## src/rtl/dmem_port_arbiter.sv

```systemverilog
// Two-requester arbiter sharing one single-port, fixed-latency data memory.
// Optional macro DMEM_ARB_FIXED_PRIO_EN: requester 1 always wins ties (no round-robin).
module dmem_port_arbiter #(
    parameter int AW      = 14,
    parameter int DW      = 32,
    parameter int MEM_LAT = 1
) (
    input  logic            clk,
    input  logic            rst_n,
    input  logic            req0_valid,
    output logic            req0_ready,
    input  logic [AW-1:0]   req0_addr,
    input  logic            req0_we,
    input  logic [DW/8-1:0] req0_wmask,
    input  logic [DW-1:0]   req0_wdata,
    output logic            rsp0_valid,
    output logic [DW-1:0]   rsp0_rdata,
    input  logic            req1_valid,
    output logic            req1_ready,
    input  logic [AW-1:0]   req1_addr,
    input  logic            req1_we,
    input  logic [DW/8-1:0] req1_wmask,
    input  logic [DW-1:0]   req1_wdata,
    output logic            rsp1_valid,
    output logic [DW-1:0]   rsp1_rdata,
    output logic            mem_en,
    output logic [DW/8-1:0] mem_we,
    output logic [AW-1:0]   mem_addr,
    output logic [DW-1:0]   mem_wdata,
    input  logic [DW-1:0]   mem_rdata
);

    localparam int MW = DW / 8;
    localparam int CW = 2;
    localparam logic [CW-1:0] CNT_LOAD = CW'(MEM_LAT - 1);

    typedef enum logic [0:0] {
        ST_IDLE = 1'b0,
        ST_BUSY = 1'b1
    } state_t;

    state_t          state_r;
    state_t          state_s;
    logic [CW-1:0]   cnt_r;
    logic [CW-1:0]   cnt_s;
    logic            grant_r;
    logic            grant_s;
    logic            we_r;
    logic            we_s;
    logic            win_s;
    logic            accept_s;
    logic            accept_ok_s;
    logic            sel_we_s;
    logic [MW-1:0]   sel_mask_s;
    logic [AW-1:0]   sel_addr_s;
    logic [DW-1:0]   sel_wdata_s;
    logic            rsp_fire_s;

`ifndef DMEM_ARB_FIXED_PRIO_EN
    logic            rr_last_r;
`endif

    // Winner selection among the valid requesters.
    always_comb begin
        win_s = 1'b0;
`ifdef DMEM_ARB_FIXED_PRIO_EN
        if (req1_valid) begin
            win_s = 1'b1;
        end else begin
            win_s = 1'b0;
        end
`else
        if (req0_valid && req1_valid) begin
            win_s = ~rr_last_r;
        end else if (req1_valid) begin
            win_s = 1'b1;
        end else begin
            win_s = 1'b0;
        end
`endif
    end

    // Payload mux from the current winner.
    always_comb begin
        sel_we_s    = 1'b0;
        sel_mask_s  = {MW{1'b0}};
        sel_addr_s  = {AW{1'b0}};
        sel_wdata_s = {DW{1'b0}};
        if (win_s) begin
            sel_we_s    = req1_we;
            sel_mask_s  = req1_wmask;
            sel_addr_s  = req1_addr;
            sel_wdata_s = req1_wdata;
        end else begin
            sel_we_s    = req0_we;
            sel_mask_s  = req0_wmask;
            sel_addr_s  = req0_addr;
            sel_wdata_s = req0_wdata;
        end
    end

    // Next-state logic; the counter holds at zero on the BUSY exit so it never wraps.
    always_comb begin
        state_s  = state_r;
        cnt_s    = cnt_r;
        grant_s  = grant_r;
        we_s     = we_r;
        accept_s = 1'b0;
        case (state_r)
            ST_IDLE: begin
                if (req0_valid || req1_valid) begin
                    accept_s = 1'b1;
                    grant_s  = win_s;
                    we_s     = sel_we_s;
                    cnt_s    = CNT_LOAD;
                    state_s  = ST_BUSY;
                end else begin
                    state_s  = ST_IDLE;
                end
            end
            ST_BUSY: begin
                if (cnt_r == {CW{1'b0}}) begin
                    state_s = ST_IDLE;
                end else begin
                    cnt_s   = cnt_r - {{(CW-1){1'b0}}, 1'b1};
                end
            end
            default: begin
                state_s = ST_IDLE;
                cnt_s   = {CW{1'b0}};
            end
        endcase
    end

    // Handshake and memory strobes are suppressed while reset is held.
    assign accept_ok_s = accept_s & rst_n;
    assign req0_ready  = accept_ok_s & ~win_s;
    assign req1_ready  = accept_ok_s & win_s;
    assign mem_en      = accept_ok_s;
    assign mem_we      = (accept_ok_s && sel_we_s) ? sel_mask_s : {MW{1'b0}};
    assign mem_addr    = accept_ok_s ? sel_addr_s : {AW{1'b0}};
    assign mem_wdata   = accept_ok_s ? sel_wdata_s : {DW{1'b0}};

    assign rsp_fire_s  = (state_r == ST_BUSY) && (cnt_r == {CW{1'b0}});
    assign rsp0_valid  = rsp_fire_s & ~grant_r;
    assign rsp1_valid  = rsp_fire_s & grant_r;
    assign rsp0_rdata  = (rsp0_valid && !we_r) ? mem_rdata : {DW{1'b0}};
    assign rsp1_rdata  = (rsp1_valid && !we_r) ? mem_rdata : {DW{1'b0}};

    // Transaction state registers.
    always_ff @(posedge clk or negedge rst_n) begin
        if (!rst_n) begin
            state_r <= ST_IDLE;
            cnt_r   <= {CW{1'b0}};
            grant_r <= 1'b0;
            we_r    <= 1'b0;
        end else begin
            state_r <= state_s;
            cnt_r   <= cnt_s;
            grant_r <= grant_s;
            we_r    <= we_s;
        end
    end

`ifndef DMEM_ARB_FIXED_PRIO_EN
    // Round-robin history; reset to 1 so requester 0 wins the first tie.
    always_ff @(posedge clk or negedge rst_n) begin
        if (!rst_n) begin
            rr_last_r <= 1'b1;
        end else if (accept_s) begin
            rr_last_r <= win_s;
        end else begin
            rr_last_r <= rr_last_r;
        end
    end
`endif

endmodule

```

## config.mk

```make
export PLATFORM = asap7
export DESIGN_NAME = dmem_port_arbiter
export DESIGN_NICKNAME = d
export VERILOG_FILES = /design/src/rtl/dmem_port_arbiter.sv
export SDC_FILE = /design/constraint.sdc
export NUM_CORES = 1
export LEC_CHECK = 0
export ABC_AREA = 1
export ABC_CLOCK_PERIOD_IN_PS = 460
export BUFFER_PORTS_ARGS = -buffer_cell BUFx2_ASAP7_75t_R
export CAP_MARGIN = 0
export CORE_MARGIN = 1.5
export CORE_UTILIZATION = 40
export CORNER = BC
export DETAILED_ROUTE_END_ITERATION = 7
export PLACE_DENSITY = 0.83
export SLEW_MARGIN = 0
export SYNTH_ARGS = -nofsm -noshare
export SYNTH_HDL_FRONTEND = slang
export SYNTH_SLANG_ARGS = --single-unit
```

## constraint.sdc

```tcl
# times in ps, capacitances in fF
create_clock -name clk -period 460 [get_ports clk]
set_clock_uncertainty 20 [all_clocks]
set_input_delay 69 -clock clk [delete_from_list [all_inputs] [get_ports clk]]
set_output_delay 69 -clock clk [all_outputs]
set_load 1 [all_outputs]
```

# After elaboration in Yosys (flattened, before gate mapping)
# Cells that the tools add are included.
[word_totals] register_bits=6 in_bits=138 output_inout_bits=119 elab_cells=45
[classes] add_sub_neg=1 n_eq_ne=2 muxes=18 bitwise=9 reduce_logical=10
[op_table] operator="$mux W32" n=4
[op_table] operator="$mux W14" n=2
[op_table] operator="$mux W4" n=2
[op_table] operator="$mux W1" n=6
[op_table] operator="$and A1 B1 Y1" n=5
[op_table] operator="$logic_and A1 B1 Y1" n=5
[op_table] operator="$mux W2" n=2
[op_table] operator="$ne A2 B2 Y1 const B" n=2
[op_table] operator="$not A1 Y1" n=4
[op_table] operator="$pmux W2 S2" n=1
[op_table] operator="$reduce_and A2 Y1" n=2
[op_table] operator="$logic_not A2 Y1" n=1
[op_table] operator="$pmux W1 S2" n=1
[op_table] operator="$sub A2 B1 Y2 const B" n=1
[op_table] operator="$logic_not A1 Y1" n=1
[op_table] operator="$logic_or A1 B1 Y1" n=1

# Depth between registers and ports, before layout
# Gate-level depths: netlist of the first run.
[logic_depth] ltp_word=6 depth_mapped=6 depth_no_buf=5

# Least setup slack after synthesis of the first run
# OpenSTA, ideal clock, no wires.
[synth_timing] path_type="input port to output port" from="input port req1_valid" to="output port mem_addr[10]" arrival_ps=157.1 required_ps=371.0 path_slack_ps=213.9 cell_stages=5 path_buffers=1 path_cell_list="OAI21x1 NOR2x2 INVx8 BUFx12f AOI21x1"
[synth_between] elab_chain_cells=5 word_cells_on_any_way=9 cone_classes="6 x mux; 1 x bitwise; 2 x reduce/logical"
[synth_lines] element="from (decl)" line_no="18" source="input logic req1_valid,"
[synth_lines] element="$logic_or A1 B1 Y1" line_no="111" source="if (req0_valid || req1_valid) begin"
[synth_lines] element="$mux W1" line_no="111"
[synth_lines] element="$mux W1" line_no="109" source="case (state_r)"
[synth_lines] element="$and A1 B1 Y1" line_no="136" source="assign accept_ok_s = accept_s & rst_n;"
[synth_lines] element="named net mem_en" line_no="26" source="output logic mem_en,"
[synth_lines] element="$mux W14" line_no="141" source="assign mem_addr = accept_ok_s ? sel_addr_s : {AW{1'b0}};"
[synth_lines] element="to (decl)" line_no="28" source="output logic [AW-1:0] mem_addr,"
# The timed path passes the listed nets, and every way through them passes these cells.

# Worst setup path in the final report of the first run
[layout_timing] from="register state_r" to="output port rsp0_rdata[7]"
[layout_between] elab_chain_cells=4
[layout_lines] element="from (decl)" line_no="42" source="state_t state_r;"
[layout_lines] element="from (signal assigned)" line_no="158" source="state_r <= state_s;"
[layout_lines] element="$logic_and A1 B1 Y1" line_no="144" source="assign rsp_fire_s = (state_r == ST_BUSY) && (cnt_r == {CW{1'b0}});"
[layout_lines] element="$and A1 B1 Y1" line_no="145" source="assign rsp0_valid = rsp_fire_s & ~grant_r;"
[layout_lines] element="$logic_and A1 B1 Y1" line_no="147" source="assign rsp0_rdata = (rsp0_valid && !we_r) ? mem_rdata : {DW{1'b0}};"
[layout_lines] element="$mux W32" line_no="147"
[layout_lines] element="to (decl)" line_no="17" source="output logic [DW-1:0] rsp0_rdata,"
# Every way passes these cells.

==> impl_metrics.py, run 1 <==
metrics = {
    "floorplan": {
        "die_w_um": 12.5,
        "rows": 34,
        "io_pins": 257,
        "die_area_um2": 156,
        "core_area_um2": 86.8,
        "die_h_um": 12.5,
        "start_util_pct": 41.4,
    },
    "timing": {
        "worst_pin_slew_ps": 184,
        "maxSlewHeadroom_pct": 42.5,
        "maxSlewViolCount": 0,
        "fmax_mhz": 2980,
        "period_minus_slack_ps": 336,
        "holdWs_ps": 19.4,
        "fin_setup_tns_ps": 0,
        "timing_hold_violations_final": 0,
        "period_share_pct": 73.1,
        "finalSetupViolCount": 0,
        "rsz0062_at_grt": "no",
    },
    "worst_setup_path": {
        "reg2reg_from": "we_r",
        "start_kind": "flop",
        "critPathArrivalTime_ps": 247,
        "critPathMaxFanout": 33,
        "critPathMaxStageDelay_ps": 70,
        "critPathKind": "reg -> out",
        "cpMaxStageDelayCell": "NAND2x2",
        "startpoint": "state_r",
        "end_kind": "output port",
        "critPathRequiredTime_ps": 371,
        "crit_path_cell_trace": "INVx1, AND3x1, NAND2x2, NOR3x1, BUFx2",
    },
    "drt": {
        "ant_nets": 0,
        "drtPass1Iterations": 3,
        "vias_per_cell": 5.78,
        "drc": 0,
        "num_vias": 3652,
        "dr.first_iter.drc_count": 100,
        "avgRoutedWirePerCell_um": 1.98,
        "wl_um": 1250,
    },
    "hold_path": {
        "min-delay-path-class": "in -> async",
    },
    "clock_tree": {
        "cts_buffer_depth": 2,
        "htreeDepth": 1,
        "clkTransAtPathRegs_ps": 9,
        "ctsHoldBuffers": 0,
        "post-cts-setup-buffer-count": 0,
        "cts.repair.resized": 0,
        "insertion_delay_ps": 26,
        "cts_tree": "done",
        "cts_sinks": 6,
        "numCtsBuffers": 3,
        "clock_tree.root_cell": "BUFx2",
    },
    "place": {
        "port_buffers": 256,
        "dpl_cell_area_um2": 53.5,
        "routabilityCongestion": 0.585,
        "dpl.hpwl_um": 1140,
    },
    "finish": {
        "post-route-cell-area_um2": 53.7,
        "fin_nets": 704,
        "diodes": 0,
        "final_core_util_pct": 61.9,
        "areaGrowthSynthToFinish_pct": 49.4,
        "final_layout_size_suffix_gt1_share_pct": 49.1,
    },
    "flow_run": {
        "drv_cap": 0,
    },
    "logic_synthesis": {
        "synth_area_per_cell_um2": 0.112,
        "synth.area.top_cells": "NOR3x1, NAND2x1, AOI21x1",
        "yosysSeqAreaShare_pct": 6.33,
        "syn_inst": 322,
        "synthMostInstantiatedCell": "NAND2x1",
        "synth_async_sr_flop_share_pct": 100,
        "synth_compound_area_share_pct": 18.1,
        "synthFlopType": "DFFASRHQNx1",
        "synth_top_area_share_pct": 28.6,
        "yosys.area.top_type": "NOR3x1",
        "synth_comb_area_leader": "simple AND/OR/NAND/NOR gates",
        "synthesis.area_um2": 35.9,
        "ys_seq_elements": 6,
        "synth_fa_ha_area_share_pct": 0,
        "yosysWarningCount": 1,
        "synth_xor_area_share_pct": 0,
        "yosysUniqueCellTypes": 20,
        "synthTopCellsByCount": "NAND2x1, NOR3x1, AOI21x1",
        "synth-simple-area-share_pct": 58.8,
    },
    "pwr": {
        "power_uw": 489,
        "power_density_nw_per_um2": 9110,
        "p_leak_uw": 0.0289,
        "ir_drop_mv": 3.59,
    },
    "global_route": {
        "grt_pass1_wl_um": 1820,
        "grt_pass1_vias": 3704,
        "grt_util_all_layers_pct": 9.20,
        "grt_max_degree": 47,
        "overflow": 0,
    },
    "outcome": {
        "status": "completed",
    },
}
## cell type report
type                    count  area, um^2
tie cells                   6       0.262
multi-input cells         242        27.6
inverters                  46        2.13
fillers                   462        33.1
well taps                  68        1.98
repair buffers            261        19.2
flip-flops and latches      6        2.27
clock buffers               3       0.219
## cells in the final DEF (no fill, tap or decap), types with 2 or more instances in the layout
cell type,synthesis,layout
AO21x1,2,2
BUFx6f,0,2
INVx1,45,44
BUFx3,2,3
OAI21x1,4,4
BUFx2,15,259
NOR3x1,64,64
TIEHIx1,1,6
DFFASRHQNx1,6,6
NAND2x1,102,102
AND2x2,7,7
NAND2x2,2,2
NOR2x1,7,7
AOI21x1,48,48
AND3x1,2,2
## worst max-delay path, delay by kind of cell (launching register included)
family / cells / cell delay [ps]
and+or+nand+nor: 3 / 117
DFF: 1 / 45
buffers and inverters: 2 / 37
## power breakdown
| part | switching [uW] | internal (uW) | total (uW) |
|---|---|---|---|
| clock network | 6.72 | 8.64 | 15.4 |
| logic | 280 | 161 | 441 |
| registers | 5.65 | 26.5 | 32.1 |
## sequential cells by signal (all words and copies together), names as in the netlist
name / cells
we_r: 1
state_r: 1
rr_last_r: 1
grant_r: 1
cnt_r: 2
## worst paths after layout
check,to,cells after the start,slack [ps]
setup reg to reg,we_r,4,296
max in group asynchronous,rr_last_r,1,381
hold reg to reg,cnt_r[0],1,20
min in group clk,cnt_r[0],1,20
setup / recovery,rsp0_rdata[7],5,124
hold / removal,cnt_r[0],1,19
## per-layer routing
layer	vias to the layer above	routed length (um)	part of all wire [%]	GRT usage, %
M5	0	186	15	7.27
M7	-	0	0	0
M2	1694	341	27	14.9
M1	1494	-	-	-
M4	147	233	19	7.87
M6	0	0	0	0
M3	317	488	39	16.1
## kinds of logic (layout without fill, tap and decap cells)
group           count (synthesis)  after routing
simple gates                  186            186
flops                           6              6
buf+inv                        73            310
compound gates                 56             56
other cells                     1              6
## stage by stage
step	instances	setup WS (ps)
after global placement	629	142
after global routing	632	115
final	632	124
after detailed placement	629	139
after CTS	632	130
after floorplan	327	214
(Power assumes the default switching activity.)
==> run 2, diff against run 1 <==
ABC_CLOCK_PERIOD_IN_PS = 320   (was 460)
clock period = 320 ps   (was 460 ps; I/O delays follow)
==> impl_metrics.py, run 2 (synthesized netlist as in run 1, its figures left out) <==
metrics = {
    "pwr": {
        "ir_drop_mv": 5.09,
        "swShare_pct": 58.5,
        "internal-power_uw": 305,
        "p_seq_share_pct": 6.3,
        "share_comb_of_total_power_pct": 90.8,
        "power_density_nw_per_um2": 13300,
        "power.switching_uw": 429,
        "clkPwrFrac_pct": 3.0,
        "p_leak_uw": 0.0303,
    },
    "finish": {
        "final_common_cell": "BUFx2",
        "mostFrequentLayoutCells": "BUFx2, NAND2x1, NOR3x1",
        "fillers": 459,
        "final_core_util_pct": 63.5,
        "final_layout_size_suffix_gt1_share_pct": 50.2,
        "diodes": 0,
        "top_register": "cnt_r",
        "areaGrowthSynthToFinish_pct": 53.5,
        "fin_nets": 716,
        "largest_register_ffs": 2,
    },
    "timing": {
        "rsz0062_at_grt": "no",
        "fmax_mhz": 3520,
        "period_share_pct": 88.7,
        "period_minus_slack_ps": 284,
        "maxSlewHeadroom_pct": 63.3,
        "fin_setup_tns_ps": 0,
        "timing_hold_violations_final": 0,
        "maxSlewViolCount": 0,
        "finalSetupViolCount": 0,
        "holdWs_ps": 10.3,
        "worst_pin_slew_ps": 117,
    },
    "worst_setup_path": {
        "regToRegSetupSlack_ps": 143,
        "critPathBufInv": 3,
        "r2r-end": "we_r",
        "start_kind": "flop",
        "end_kind": "output port",
        "critPathMaxFanout": 12,
        "reg2reg_from": "we_r",
        "reg2reg_depth": 4,
        "critPathMaxStageDelay_ps": 45,
        "critPathRequiredTime_ps": 252,
        "cp_top_family": "simple AND/OR/NAND/NOR gates",
        "crit_path_cell_trace": "INVx1, AND3x1, NAND2x2, BUFx3, NOR3x1, BUFx2",
        "critPathKind": "reg -> out",
        "critPathArrivalTime_ps": 216,
        "cpMaxStageDelayCell": "DFFASRHQNx1",
    },
    "outcome": {
        "status": "completed",
    },
    "global_route": {
        "grt_max_degree": 47,
        "overflow": 0,
        "grt_pass1_wl_um": 1900,
        "grt_pass1_vias": 3922,
        "grt_util_all_layers_pct": 9.55,
    },
    "floorplan": {
        "die_h_um": 12.5,
        "io_pins": 257,
        "start_util_pct": 41.4,
        "rows": 34,
        "die_w_um": 12.5,
        "die_area_um2": 156,
        "core_area_um2": 86.8,
    },
    "clock_tree": {
        "htreeDepth": 1,
        "cts_sinks": 6,
        "insertion_delay_ps": 26,
        "clock_tree.root_cell": "BUFx2",
        "numCtsBuffers": 3,
        "cts_tree": "done",
        "clkTransAtPathRegs_ps": 9,
        "cts_buffer_depth": 2,
        "cts.repair.resized": 0,
    },
    "drt": {
        "vias_per_cell": 5.76,
        "wl_um": 1280,
        "ant_nets": 0,
        "dr.first_iter.drc_count": 63,
        "drtPass1Iterations": 3,
        "drc": 0,
        "num_vias": 3708,
        "avgRoutedWirePerCell_um": 1.98,
    },
    "place": {
        "routabilityCongestion": 0.592,
        "dpl.hpwl_um": 1170,
        "port_buffers": 256,
    },
    "flow_run": {
        "drv_cap": 0,
    },
    "hold_path": {
        "min-delay-path-class": "in -> async",
    },
}
## run 2: cell count changes in the layout (fill, tap and decap cells not counted)
cell / before / now
BUFx3: 3 / 7
BUFx2: 259 / 260
BUFx6f: 2 / 9
## run 2: power groups by stage
| stage | sequential [uW] | combinational, uW | clock [uW] |
|---|---|---|---|
| floorplan | 45.2 | 531 | 0 |
| global placement | 46.3 | 661 | 0 |
| detailed placement | 46.8 | 670 | 0 |
| CTS | 46.3 | 671 | 21.9 |
| global route | 46.8 | 699 | 22.9 |
| finish | 46.1 | 666 | 21.7 |
## run 2: worst register-to-register path: stages (launching register included)
cell and delay [ps]:
DFFASRHQNx1 41, INVx2 45, BUFx6f 39, NAND2x1 12, OAI21x1 7
## run 2: per-stage QoR
| step | total power [uW] | setup WS [ps] | cells | area (um^2) |
|---|---|---|---|---|
| after floorplan | 577 | 107 | 327 | 36.1 |
| after global placement | 708 | 59.7 | 640 | 54.8 |
| after detailed placement | 716 | 59.1 | 640 | 54.8 |
| after CTS | 739 | 35.9 | 644 | 55.1 |
| after global routing | 769 | 27.8 | 644 | 55.1 |
| final | 734 | 36.1 | 644 | 55.1 |
## run 2: timing repair
| action | CTS | global route |
|---|---|---|
| hold buffers | 1 | 0 |
| hold endpoints to repair | 5 | 0 |
| setup buffers | 0 | 0 |
## run 2: layout make-up
class / instances / area [um^2] / share of cell area [%]
Sequential cell: 6 / 2.27 / 4.13
Timing Repair Buffer: 273 / 20.7 / 37.5
Tie cell: 6 / 0.262 / 0.476
Tap cell: 68 / 1.98 / 3.60
Inverter: 46 / 2.13 / 3.86
Multi-Input combinational cell: 242 / 27.6 / 50.1
Clock buffer: 3 / 0.219 / 0.397
## run 2: worst max path at each step
stage / from / end / slack (ps) / cells after the start
finish: state_r / rsp0_rdata[5] / 36 / 6
global route: state_r / rsp0_rdata[5] / 28 / 6
CTS: state_r / rsp0_rdata[5] / 36 / 6
detailed placement: req1_valid / mem_addr[7] / 59 / 7
global placement: req1_valid / mem_addr[12] / 60 / 7
floorplan: state_r / rsp0_rdata[10] / 107 / 5
## run 2: layer usage
layer	GRT usage, %	routed length [um]	share of wire (%)
M2	15.3	340	27
M3	17.4	518	41
M4	8.00	236	19
M5	6.84	178	14
M6	0	0	0
M7	0	0	0
